===== config.mk =====
export PLATFORM = ihp-sg13g2
export DESIGN_NAME = ko_tracker
export DESIGN_NICKNAME = d
export VERILOG_FILES = /design/src/rtl/gs_pkg.sv /design/src/rtl/ko_fighter_hp.sv /design/src/rtl/ko_tracker.sv
export SDC_FILE = /design/constraint.sdc
export NUM_CORES = 1
export LEC_CHECK = 0
export ABC_AREA = 1
export BUFFER_PORTS_ARGS = -buffer_cell sg13g2_buf_2
export CORE_MARGIN = 25
export CORE_UTILIZATION = 45
export DETAILED_ROUTE_END_ITERATION = 10
export PLACE_DENSITY_LB_ADDON = 0.15
export SLEW_MARGIN = 5
export SYNTH_ARGS = -nofsm -noshare
export SYNTH_HDL_FRONTEND = slang
export SYNTH_SLANG_ARGS = --single-unit

===== constraint.sdc =====
create_clock -name Clk -period 1.35 [get_ports Clk]
set_input_delay 0.0675 -clock Clk [delete_from_list [all_inputs] [get_ports Clk]]
set_output_delay 0.0675 -clock Clk [all_outputs]
set_load 0.05 [all_outputs]

===== src/rtl/gs_pkg.sv =====
// Shared game-state encoding, winner codes and round constants used by the
// game-state controller, the KO tracker and the HUD renderer.
package gs_pkg;

    typedef enum logic [3:0] {
        GS_START     = 4'd0,
        GS_STARTGAME = 4'd1,
        GS_THREE     = 4'd2,
        GS_TWO       = 4'd3,
        GS_ONE       = 4'd4,
        GS_FIGHT     = 4'd5,
        GS_GAME      = 4'd6,
        GS_KO        = 4'd7
    } gamestate_t;

    typedef enum logic [1:0] {
        WIN_NONE = 2'b00,
        WIN_P1   = 2'b01,
        WIN_P2   = 2'b10,
        WIN_DRAW = 2'b11
    } winner_t;

    typedef enum logic [1:0] {
        TRK_IDLE,
        TRK_ARMED,
        TRK_DONE
    } trk_state_t;

    localparam int MAX_HP     = 100;
    localparam int ROUND_SECS = 99;
    localparam int FPS        = 60;

endpackage


===== src/rtl/ko_fighter_hp.sv =====
// One fighter's health: HP register with saturating damage, post-hit
// invulnerability counter and the hit-accept (ready) signal.
module ko_fighter_hp
    import gs_pkg::*;
#(
    parameter int MAX_HP  = gs_pkg::MAX_HP,
    parameter int HP_W    = 7,
    parameter int DMG_W   = 6,
    parameter int IFRAMES = 30
) (
    input  logic             Clk,
    input  logic             Reset,
    input  logic             st,
    input  logic             armed,
    input  logic             tick,
    input  logic             hit_valid,
    input  logic [DMG_W-1:0] hit_dmg,
    output logic             hit_ready,
    output logic [HP_W-1:0]  hp
);

    localparam int IF_W = $clog2(IFRAMES + 1);
    localparam int SW   = (HP_W > DMG_W) ? HP_W : DMG_W;

    logic [IF_W-1:0] iframe;
    logic [SW-1:0]   hp_ext;
    logic [SW-1:0]   dmg_ext;
    logic [HP_W-1:0] hp_after_hit;

    assign hp_ext       = SW'(hp);
    assign dmg_ext      = SW'(hit_dmg);
    // Damage at or above current HP clamps to zero instead of wrapping.
    assign hp_after_hit = (hp_ext > dmg_ext) ? HP_W'(hp_ext - dmg_ext) : '0;

    assign hit_ready = armed && (iframe == '0) && !st;

    always_ff @(posedge Clk) begin
        // NOTE: sequential state uses non-blocking assignments so every register
        // samples the pre-edge values regardless of statement order.
        if (!Reset) begin
            hp     <= HP_W'(MAX_HP);
            iframe <= '0;
        end else if (st) begin
            hp     <= HP_W'(MAX_HP);
            iframe <= '0;
        end else if (hit_valid && hit_ready) begin
            hp     <= hp_after_hit;
            iframe <= IF_W'(IFRAMES);
        end else if (tick && (iframe != '0)) begin
            iframe <= iframe - 1'b1;
        end
    end

endmodule


===== src/rtl/ko_tracker.sv =====
// Round-outcome tracker: frame tick detection, 99 s round timer, round FSM
// and KO/timeout/draw decision for the game-state controller.
module ko_tracker
    import gs_pkg::*;
#(
    parameter int MAX_HP     = gs_pkg::MAX_HP,
    parameter int HP_W       = 7,
    parameter int DMG_W      = 6,
    parameter int IFRAMES    = 30,
    parameter int ROUND_SECS = gs_pkg::ROUND_SECS,
    parameter int FPS        = gs_pkg::FPS
) (
    input  logic             Clk,
    input  logic             Reset,
    input  logic             frame_clk,
    input  logic [3:0]       gamestate,
    input  logic             st,
    input  logic             hit1_valid,
    input  logic [DMG_W-1:0] hit1_dmg,
    output logic             hit1_ready,
    input  logic             hit2_valid,
    input  logic [DMG_W-1:0] hit2_dmg,
    output logic             hit2_ready,
    output logic             ko,
    output logic [HP_W-1:0]  hp1,
    output logic [HP_W-1:0]  hp2,
    output logic [6:0]       timer,
    output logic [1:0]       winner
);

    localparam int SUB_W = (FPS > 1) ? $clog2(FPS) : 1;

    trk_state_t       state_q, state_d;
    logic             fc_q, fc_qq, tick;
    logic [SUB_W-1:0] sub_cnt;
    logic             armed;
    logic             round_over;
    winner_t          win_d;

    assign armed = (state_q == TRK_ARMED);

    ko_fighter_hp #(.MAX_HP(MAX_HP), .HP_W(HP_W), .DMG_W(DMG_W), .IFRAMES(IFRAMES)) u_p1 (
        .Clk(Clk), .Reset(Reset), .st(st), .armed(armed), .tick(tick),
        .hit_valid(hit1_valid), .hit_dmg(hit1_dmg), .hit_ready(hit1_ready), .hp(hp1)
    );

    ko_fighter_hp #(.MAX_HP(MAX_HP), .HP_W(HP_W), .DMG_W(DMG_W), .IFRAMES(IFRAMES)) u_p2 (
        .Clk(Clk), .Reset(Reset), .st(st), .armed(armed), .tick(tick),
        .hit_valid(hit2_valid), .hit_dmg(hit2_dmg), .hit_ready(hit2_ready), .hp(hp2)
    );

    // frame_clk is only sampled, never used as a clock; tick is a registered rising edge.
    always_ff @(posedge Clk) begin
        if (!Reset) begin
            fc_q  <= 1'b0;
            fc_qq <= 1'b0;
            tick  <= 1'b0;
        end else begin
            fc_q  <= frame_clk;
            fc_qq <= fc_q;
            tick  <= fc_q && !fc_qq;
        end
    end

    always_ff @(posedge Clk) begin
        if (!Reset || st) begin
            sub_cnt <= '0;
            timer   <= 7'(ROUND_SECS);
        end else if (armed && tick) begin
            if (sub_cnt == SUB_W'(FPS - 1)) begin
                sub_cnt <= '0;
                if (timer != '0) timer <= timer - 1'b1;
            end else begin
                sub_cnt <= sub_cnt + 1'b1;
            end
        end
    end

    always_comb begin
        // NOTE: every variable gets a default first so no path leaves it
        // unassigned, which would otherwise infer a latch.
        state_d    = state_q;
        win_d      = WIN_NONE;
        round_over = (hp1 == '0) || (hp2 == '0) || (timer == '0);

        if (hp1 == '0 && hp2 == '0) win_d = WIN_DRAW;
        else if (hp1 == '0)         win_d = WIN_P2;
        else if (hp2 == '0)         win_d = WIN_P1;
        else if (hp1 > hp2)         win_d = WIN_P1;
        else if (hp2 > hp1)         win_d = WIN_P2;
        else                        win_d = WIN_DRAW;

        case (state_q)
            TRK_IDLE:  if (gamestate == GS_GAME) state_d = TRK_ARMED;
            TRK_ARMED: begin
                if (round_over)                 state_d = TRK_DONE;
                else if (gamestate != GS_GAME)  state_d = TRK_IDLE;
            end
            TRK_DONE:  state_d = TRK_DONE;
            default:   state_d = TRK_IDLE;
        endcase

        if (st) state_d = TRK_IDLE;
    end

    always_ff @(posedge Clk) begin
        if (!Reset) begin
            state_q <= TRK_IDLE;
            ko      <= 1'b0;
            winner  <= WIN_NONE;
        end else begin
            state_q <= state_d;
            if (st) begin
                ko     <= 1'b0;
                winner <= WIN_NONE;
            end else if (armed && round_over) begin
                ko     <= 1'b1;
                winner <= win_d;
            end
        end
    end

endmodule


==> metrics, run 1 <==
post-DR wirelength/cell=19.81 um; Die Footprint=0.02383 mm2; worst-case clock buffer depth=2; Avg Synthesized Cell Area=13.39 um2; Worst Path Buf+Inv=1; critical-path cell list=nor4_2 -> nand2_2 -> nor2_2 -> nand2_2 -> inv_1 -> nand2_2 -> nor3_1 -> nand2_1 -> o21ai_1; Starting Density=0.4631; Inst Count DP=468; area share of and/or/nand/nor cells after synthesis=0.3366; RR Endpoint=u_p2.hp[3]$_SDFFE_PP0P_; CP dominant cell by count=nand2_2; chip height=154.4 um; Overflow after GRT=0; Worst Reg-to-Reg Cells=9; crit path launch=u_p2.iframe[3]$_SDFFE_PP0P_; hpwl dp=7862 um; port bufs=47; critical path's top delay family=simple AND/OR/NAND/NOR gates; n_taps=0; worst vdd ir=8.151 mV; Final period util=0.9216; clock skew=0.004837 ns; max-fanout violation count=0; DR iter-0 viols=110; area leader, netlist=dfrbpq_1; core area=0.01058 mm2; Arr. time, crit path=1.35 ns; Seq/Total Area, Yosys=0.4499; Rel. slew slack=0.9049; Vias=2536; # setup viols final=0; area delta synth->final=22.36%; fillers=642; clk slew on worst S/H paths=0.05 ns; Hold Crit Class=input pin to register; critical path type=register to register; leakage power total=300.8 nW; Final Hold Viols=0; vias in the first global route=2564; Hold Path Sink=state_q[0]$_SDFFE_PP0P_; power density cells=405.3 mW/mm2; non-filler instance count after layout=490; final instance area=0.005997 mm2; Slowest-stage cell, CP=dfrbpq_1; initial antenna violation count=0; FF-to-FF setup slack=0.11 ns; Row Count=27; slowest stage delay, CP=0.21 ns; Distinct cells, synth=28; Synth Cell Area=0.004901 mm2; largest net degree at the start of global routing=9; Slew Viols, Final=0; flops & latches, synth=45; Post-Syn Instances=366; most common cell in the synthesized netlist=nand2_1; share of post-route cells with drive strength above 1=0.1776; TritonCTS Sinks=45; clk root buf=buf_4; First-pass DRT Iterations=4; Setup WS pre-CTS=0.1019 ns; Final ANT Viol Nets=0; CTS tree=built; later-pin clock latency in the skew report=0.23 ns; gpl congestion=0.4952; H-tree depth=3; Top FF cell, synth=dfrbpq_1; critical path required time=1.45 ns; share of the synthesized area in the top cell type=0.4499; reg2reg start=u_p2.iframe[3]$_SDFFE_PP0P_; DRC=0; die width=154.4 um; Max Fclk=803.7 MHz; fin nets=511; overall routed net length=9707 um; top area cells in the synthesized netlist=dfrbpq_1 45%, nand2_1 9.9%, nor2_1 7.6%; Worst-Margin Slew=0.2384 ns; RSZ-0062 raised after global routing=yes; outcome=finished, final reports clean; Placed Area=0.005728 mm2; vias per cell=5.176; CP max FO=5; diode count=0; startpoint types=register; Max Cap Viol=0; Ports=48; XOR/XNOR Fraction of Synth Area=0.03554; first-pass GRT wire length=15400 um; mux cell area share after synthesis=0; most frequent cells after synthesis=67 x nand2_1, 52 x inv_1, 51 x nor2_1; total CTS buffers=9; Period minus WS final=1.244 ns; Setup crit end kind=register; Worst Setup Slack, final=0.1058 ns; largest family of logic cells by synthesized area=simple AND/OR/NAND/NOR gates; HP Start=gamestate[3]; post-synthesis compound-gate area fraction=0.1143; final core occ=0.5667; gr usage total=0.05745; worst hold stages=3; YS warnings=1
[worst register-to-register path, stage by stage, from the launching register on]
cell	delay [ns]
dfrbpq_1	0.21
nor4_2	0.19
nand2_2	0.09
nor2_2	0.09
nand2_2	0.11
inv_1	0.12
nand2_2	0.09
nor3_1	0.10
nand2_1	0.07
o21ai_1	0.04
[state kept, by name (all words and copies together), names as in the netlist]
signal	flops
winner	2
u_p2.iframe	5
fc_q	1
sub_cnt	6
fc_qq	1
tick	1
timer	7
ko	1
u_p1.hp	7
state_q	2
u_p1.iframe	5
u_p2.hp	7
[cells in the final DEF (no fill, tap or decap), drive strengths merged]
cell and n:
a21o 5, a21oi 31, a22oi 8, and2 2
buf 76, dfrbpq 45, dlygate4sd3 3, inv 56
nand2 76, nand2b 8, nand3 18, nand3b 1
nand4 1, nor2 58, nor2b 10, nor3 15
nor4 6, o21ai 13, or4 1, tiehi 45
xnor2 8, xor2 4
[cell families (layout without fill, tap and decap cells)]
kind of cell,after synthesis,count (layout)
other,1,45
DFF,45,45
buffers and inverters,55,135
AOI/OAI and AO/OA,57,57
xor gates and xnor gates,12,12
and+or+nand+nor,196,196
[metal layers]
layer / part of all wire / GRT usage / up-vias / wire, um
Metal1: - / - / 1412 / -
Metal2: 0.54 / 0.1468 / 1090 / 5199
Metal3: 0.44 / 0.08850 / 34 / 4293
Metal4: 0.022 / 0.001340 / 0 / 214
Metal5: 0 / 0 / - / 0
[metrics by stage]
step | hold WS, ns | setup TNS [ns] | total power, mW
6_report | 0.03489 | 0 | 2.431
5_1_grt | 0.01808 | -0.04549 | 2.530
2_1_floorplan | 0.1469 | 0 | 1.859
4_1_cts | 0.02608 | 0 | 2.448
3_3_place_gp | 0.2170 | 0 | 1.903
3_5_place_dp | 0.2191 | 0 | 1.904
[cell type report]
class / count / area, um2 / share of cell area
clock inverters: 3 / 16.33 / 0.002723
tie cells: 45 / 326.6 / 0.05446
repair buffers: 70 / 622.3 / 0.1038
clock buffers: 9 / 130.6 / 0.02179
multi-input cells: 265 / 2402 / 0.4006
flip-flops and latches: 45 / 2208 / 0.3682
inverters: 53 / 290.3 / 0.04841
[where the power goes]
group / internal (mW) / total [mW] / switching [mW]
Combinational: 0.0510 / 0.129 / 0.0775
Sequential: 1.76 / 1.76 / 0.00164
Clock: 0.252 / 0.540 / 0.288
Total: 2.06 / 2.43 / 0.367
[worst max-delay path by stage]
stage / endpoint / slack, ns / depth (start not counted)
after floorplan: u_p1.hp[2]$_SDFFE_PP1P_ / 0.06 / 10
after global placement: u_p2.hp[3]$_SDFFE_PP0P_ / 0.12 / 9
after detailed placement: u_p1.hp[3]$_SDFFE_PP0P_ / 0.10 / 10
after CTS: u_p1.hp[3]$_SDFFE_PP0P_ / 0.08 / 10
after global routing: u_p1.hp[1]$_SDFFE_PP0P_ / -0.01 / 10
final: u_p2.hp[3]$_SDFFE_PP0P_ / 0.11 / 9
[repair_timing]
item,4_1_cts,5_1_grt
hold buffers,3,0
hold endpoints to repair,2,0
setup buffers,0,7
gates resized for setup,0,7
setup endpoints to repair,0,12
Note: power is estimated with default switching activity, not from simulation.
==> inputs of run 2 (changes only) <==
--- a/config.mk
+++ b/config.mk
@@ -11,6 +11,8 @@
 export CORE_UTILIZATION = 45
 export DETAILED_ROUTE_END_ITERATION = 10
 export PLACE_DENSITY_LB_ADDON = 0.15
+export RECOVER_POWER = 100
+export SKIP_LAST_GASP = 1
 export SLEW_MARGIN = 5
 export SYNTH_ARGS = -nofsm -noshare
 export SYNTH_HDL_FRONTEND = slang
==> metrics, run 2 (synthesis results as in run 1) <==
gr usage total=0.05745; DR iter-0 viols=105; CP dominant cell by count=nand2_2; worst hold stages=3; Placed Area=0.005728 mm2; final instance area=0.005969 mm2; Row Count=27; worst hold slack=0.03458 ns; initial antenna violation count=0; Slew Viols, Final=0; Worst Reg-to-Reg Cells=9; Worst Path Buf+Inv=1; power density cells=407.7 mW/mm2; post-DR wirelength/cell=19.83 um; max-fanout violation count=0; biggest regs=timer: 7 flops, u_p1.hp: 7 flops, u_p2.hp: 7 flops; HP Start=gamestate[3]; leakage power total=300.5 nW; commonest cells after routing, fill and taps aside=63 x nand2_1, 55 x inv_1, 50 x nor2_1; FF-to-FF setup slack=0.10 ns; Period minus WS final=1.246 ns; chip height=154.4 um; Worst Setup Slack, final=0.1036 ns; port bufs=47; CTS tree=built; reg2reg start=u_p2.iframe[3]$_SDFFE_PP0P_; Ports=48; First-pass DRT Iterations=4; worst-case clock buffer depth=2; gpl congestion=0.4952; Hold Crit Class=input pin to register; Slowest-stage cell, CP=dfrbpq_1; Worst-Margin Slew=0.2464 ns; later-pin clock latency in the skew report=0.23 ns; largest net degree at the start of global routing=9; CP max FO=5; Net Sw Power=370.9 uW; Vias=2540; Final ANT Viol Nets=0; vias in the first global route=2564; TritonCTS Sinks=45; outcome=finished, final reports clean; clock share of power=0.223; first-pass GRT wire length=15400 um; fin nets=511; hpwl dp=7862 um; RR Endpoint=u_p2.hp[3]$_SDFFE_PP0P_; critical path's top delay family=simple AND/OR/NAND/NOR gates; critical path required time=1.45 ns; # setup viols final=0; commonest non-fill, non-tap cell in the layout=nand2_1; Hold Path Sink=state_q[0]$_SDFFE_PP0P_; Final Hold Viols=0; Sw Share=0.1524; die width=154.4 um; Comb power frac=0.053; Max Cap Viol=0; area delta synth->final=21.81%; Overflow after GRT=0; non-filler instance count after layout=490; clock skew=0.005666 ns; Reg power frac=0.724; Starting Density=0.4631; Arr. time, crit path=1.35 ns; Max Fclk=802.3 MHz; share of post-route cells with drive strength above 1=0.1469; critical-path cell list=nor4_2 -> nand2_2 -> nor2_2 -> nand2_2 -> inv_1 -> nand2_2 -> nor3_1 -> nand2_1 -> o21ai_1; critical path type=register to register; startpoint types=register; n_taps=0; clk root buf=buf_4; Setup WS pre-CTS=0.1019 ns; DRC=0; Die Footprint=0.02383 mm2; H-tree depth=3; overall routed net length=9718 um; Rel. slew slack=0.9017; slowest stage delay, CP=0.21 ns; core area=0.01058 mm2; Inst Count DP=468; worst vdd ir=5.078 mV; RSZ-0062 raised after global routing=yes; diode count=0; clk slew on worst S/H paths=0.05 ns; vias per cell=5.184; Final period util=0.9233; total CTS buffers=9; internal power=2.063 mW; Setup crit end kind=register
[run 2: layout make-up]
type,count,area (um2)
Sequential cell,45,2208
Fill cell,650,4612
Inverter,53,290.3
Timing Repair Buffer,70,595.1
Tie cell,45,326.6
Clock inverter,3,16.33
Clock buffer,9,130.6
Multi-Input combinational cell,265,2402
[run 2: how the worst max path moves through the flow]
stage / startpoint / cells after the start / slack [ns] / end
after floorplan: u_p1.hp[0]$_SDFFE_PP0P_ / 10 / 0.06 / u_p1.hp[2]$_SDFFE_PP1P_
after global placement: u_p2.iframe[3]$_SDFFE_PP0P_ / 9 / 0.12 / u_p2.hp[3]$_SDFFE_PP0P_
after detailed placement: u_p1.hp[1]$_SDFFE_PP0P_ / 10 / 0.10 / u_p1.hp[3]$_SDFFE_PP0P_
after CTS: u_p1.hp[1]$_SDFFE_PP0P_ / 10 / 0.08 / u_p1.hp[3]$_SDFFE_PP0P_
after global routing: u_p1.hp[1]$_SDFFE_PP0P_ / 10 / -0.01 / u_p1.hp[1]$_SDFFE_PP0P_
final: u_p2.iframe[3]$_SDFFE_PP0P_ / 9 / 0.10 / u_p2.hp[3]$_SDFFE_PP0P_
[run 2: stage by stage]
step                setup TNS [ns]  power (mW)  utilization
floorplan                        0       1.859            -
global placement                 0       1.903       0.5413
detailed placement               0       1.904       0.5413
CTS                              0       2.448       0.5598
global route              -0.04549       2.529       0.5641
finish                           0       2.434       0.5641
[run 2: worst min-delay path: cells and delay by family]
family / cells / cell delay (ns)
buffers and inverters: 1 / 0.06
AOI/OAI and AO/OA: 1 / 0.03
and+or+nand+nor: 1 / 0.08
[run 2: power groups by stage]
stage | logic [mW] | registers [mW] | clock network (mW)
after floorplan | 0.0738 | 1.79 | 0
after global placement | 0.118 | 1.78 | 0
after detailed placement | 0.119 | 1.78 | 0
after CTS | 0.125 | 1.76 | 0.562
after global routing | 0.144 | 1.76 | 0.626
final | 0.129 | 1.76 | 0.543
[run 2: layer usage]
metal / GRT usage / wire (um) / vias to the layer above
Metal3: 0.08850 / 4293 / 34
Metal1: - / - / 1412
Metal5: 0 / 0 / -
Metal2: 0.1468 / 5226 / 1094
Metal4: 0.001340 / 199 / 0
[run 2: repair_timing]
action	CTS	global route
setup endpoints to repair	0	12
hold buffers	3	0
gates resized for setup	0	7
endpoints found under the hold margin	2	0
setup buffers	0	7
==> inputs of run 3 (changes only) <==
--- a/config.mk
+++ b/config.mk
@@ -8,7 +8,7 @@
 export ABC_AREA = 1
 export BUFFER_PORTS_ARGS = -buffer_cell sg13g2_buf_2
 export CORE_MARGIN = 25
-export CORE_UTILIZATION = 45
+export CORE_UTILIZATION = 55
 export DETAILED_ROUTE_END_ITERATION = 10
 export PLACE_DENSITY_LB_ADDON = 0.15
 export RECOVER_POWER = 100
==> constraint.sdc (replaced) <==
create_clock -name Clk -period 1.6 [get_ports Clk]
set_input_delay 0.08 -clock Clk [delete_from_list [all_inputs] [get_ports Clk]]
set_output_delay 0.08 -clock Clk [all_outputs]
set_load 0.05 [all_outputs]
==> metrics, run 3 (synthesis results as in run 1) <==
critical path type=register to register; Setup crit end kind=register; Rel. slew slack=0.8970; largest net degree at the start of global routing=9; diode count=0; Vias=2529; setup_tns=0 ns; Final period util=0.8817; first-pass GRT wire length=15040 um; leakage power total=184.9 nW; H-tree depth=3; vias in the first global route=2550; total CTS buffers=9; clk root buf=buf_4; outcome=finished, final reports clean; Arr. time, crit path=1.51 ns; Final Hold Viols=0; worst vdd ir=6.178 mV; chip height=144.4 um; post-cts sizing count=0; worst hold stages=3; HP Start=gamestate[3]; later-pin clock latency in the skew report=0.22 ns; FF-to-FF setup slack=0.19 ns; max-fanout violation count=0; Setup WS pre-CTS=0.3456 ns; commonest non-fill, non-tap cell in the layout=nand2_1; DRC=0; commonest cells after routing, fill and taps aside=71 x nand2_1, 56 x inv_1, 55 x nor2_1; Worst Setup Slack, final=0.1893 ns; biggest regs=timer: 7 flops, u_p1.hp: 7 flops, u_p2.hp: 7 flops; Max Fclk=708.9 MHz; Setup Fix Bufs, Post-CTS=0; vias per cell=5.335; startpoint types=register; die width=144.4 um; Die Footprint=0.02085 mm2; TritonCTS Sinks=45; clk slew on worst S/H paths=0.05 ns; RSZ-0062 raised after global routing=no; area delta synth->final=17.18%; Hold Crit Class=input pin to register; critical path required time=1.70 ns; Final ANT Viol Nets=0; CP max FO=5; port bufs=47; hpwl dp=7626 um; Slew Viols, Final=0; power density cells=357.4 mW/mm2; CTS tree=built; gr usage total=0.06211; reg2reg start=u_p2.iframe[2]$_SDFFE_PP0P_; First-pass DRT Iterations=4; Worst-Margin Slew=0.2583 ns; Hold Path Sink=state_q[0]$_SDFFE_PP0P_; # setup viols final=0; worst hold slack=0.05984 ns; n_taps=0; gpl congestion=0.4930; Row Count=24; final core occ=0.6763; RR Endpoint=u_p2.hp[3]$_SDFFE_PP0P_; Starting Density=0.5771; share of post-route cells with drive strength above 1=0.08650; worst-case clock buffer depth=2; Overflow after GRT=0; initial antenna violation count=0; fin nets=495; core area=0.008491 mm2; Worst Reg-to-Reg Cells=9; post-DR wirelength/cell=19.82 um; clock skew=0.003431 ns; Period minus WS final=1.411 ns; overall routed net length=9397 um; Ports=48; DR iter-0 viols=139; Max Cap Viol=0
## run 3: power by group
group	internal (mW)	switching, mW	total (mW)
Sequential	1.48	0.00133	1.49
Clock	0.213	0.251	0.464
Combinational	0.0389	0.0636	0.103
## run 3: worst max path at each step
| stage | from | to | cells past startpoint |
|---|---|---|---|
| after floorplan | u_p1.hp[0]$_SDFFE_PP0P_ | u_p1.hp[2]$_SDFFE_PP1P_ | 10 |
| after global placement | u_p1.hp[0]$_SDFFE_PP0P_ | u_p1.hp[3]$_SDFFE_PP0P_ | 10 |
| after detailed placement | u_p1.hp[0]$_SDFFE_PP0P_ | u_p1.hp[0]$_SDFFE_PP0P_ | 10 |
| after CTS | u_p1.hp[0]$_SDFFE_PP0P_ | u_p1.hp[4]$_SDFFE_PP0P_ | 10 |
| after global routing | u_p2.iframe[2]$_SDFFE_PP0P_ | u_p2.hp[4]$_SDFFE_PP0P_ | 9 |
| final | u_p2.iframe[2]$_SDFFE_PP0P_ | u_p2.hp[3]$_SDFFE_PP0P_ | 9 |
## run 3: repair_timing
action                     CTS  global route
hold endpoints to repair     1             1
setup endpoints to repair    0             0
hold buffers                 1             1
## run 3: metal layers
layer,part of all wire,global-route usage,vias to the layer above,wire [um]
Metal1,-,-,1381,-
Metal4,0.027,0,0,254
Metal3,0.43,0.09423,43,3994
Metal5,0,0,-,0
Metal2,0.55,0.1620,1105,5148
## run 3: metrics by stage
step | std cells | power, mW | cell area [um2]
after floorplan | 410 | 1.569 | 5220
after global placement | 460 | 1.603 | 5679
after detailed placement | 460 | 1.605 | 5679
after CTS | 473 | 2.065 | 5842
after global routing | 474 | 2.126 | 5743
final | 474 | 2.052 | 5743
## run 3: cell type report
cell class	instances	area, um2
Sequential cell	45	2205
Timing Repair Buffer	54	448.2
Inverter	53	288.5
Multi-Input combinational cell	265	2328
Fill cell	474	2749
Clock inverter	3	16.33
Clock buffer	9	130.6
Tie cell	45	326.6
## run 3: worst max-delay path: stages, from the launching register on
cell      delay [ns]
dfrbpq_1        0.22
nor4_1          0.22
nand2_2         0.11
nor2_2          0.07
nand2_1         0.19
inv_1           0.17
nand2_2         0.09
nor3_1          0.09
nand2_1         0.07
o21ai_1         0.05
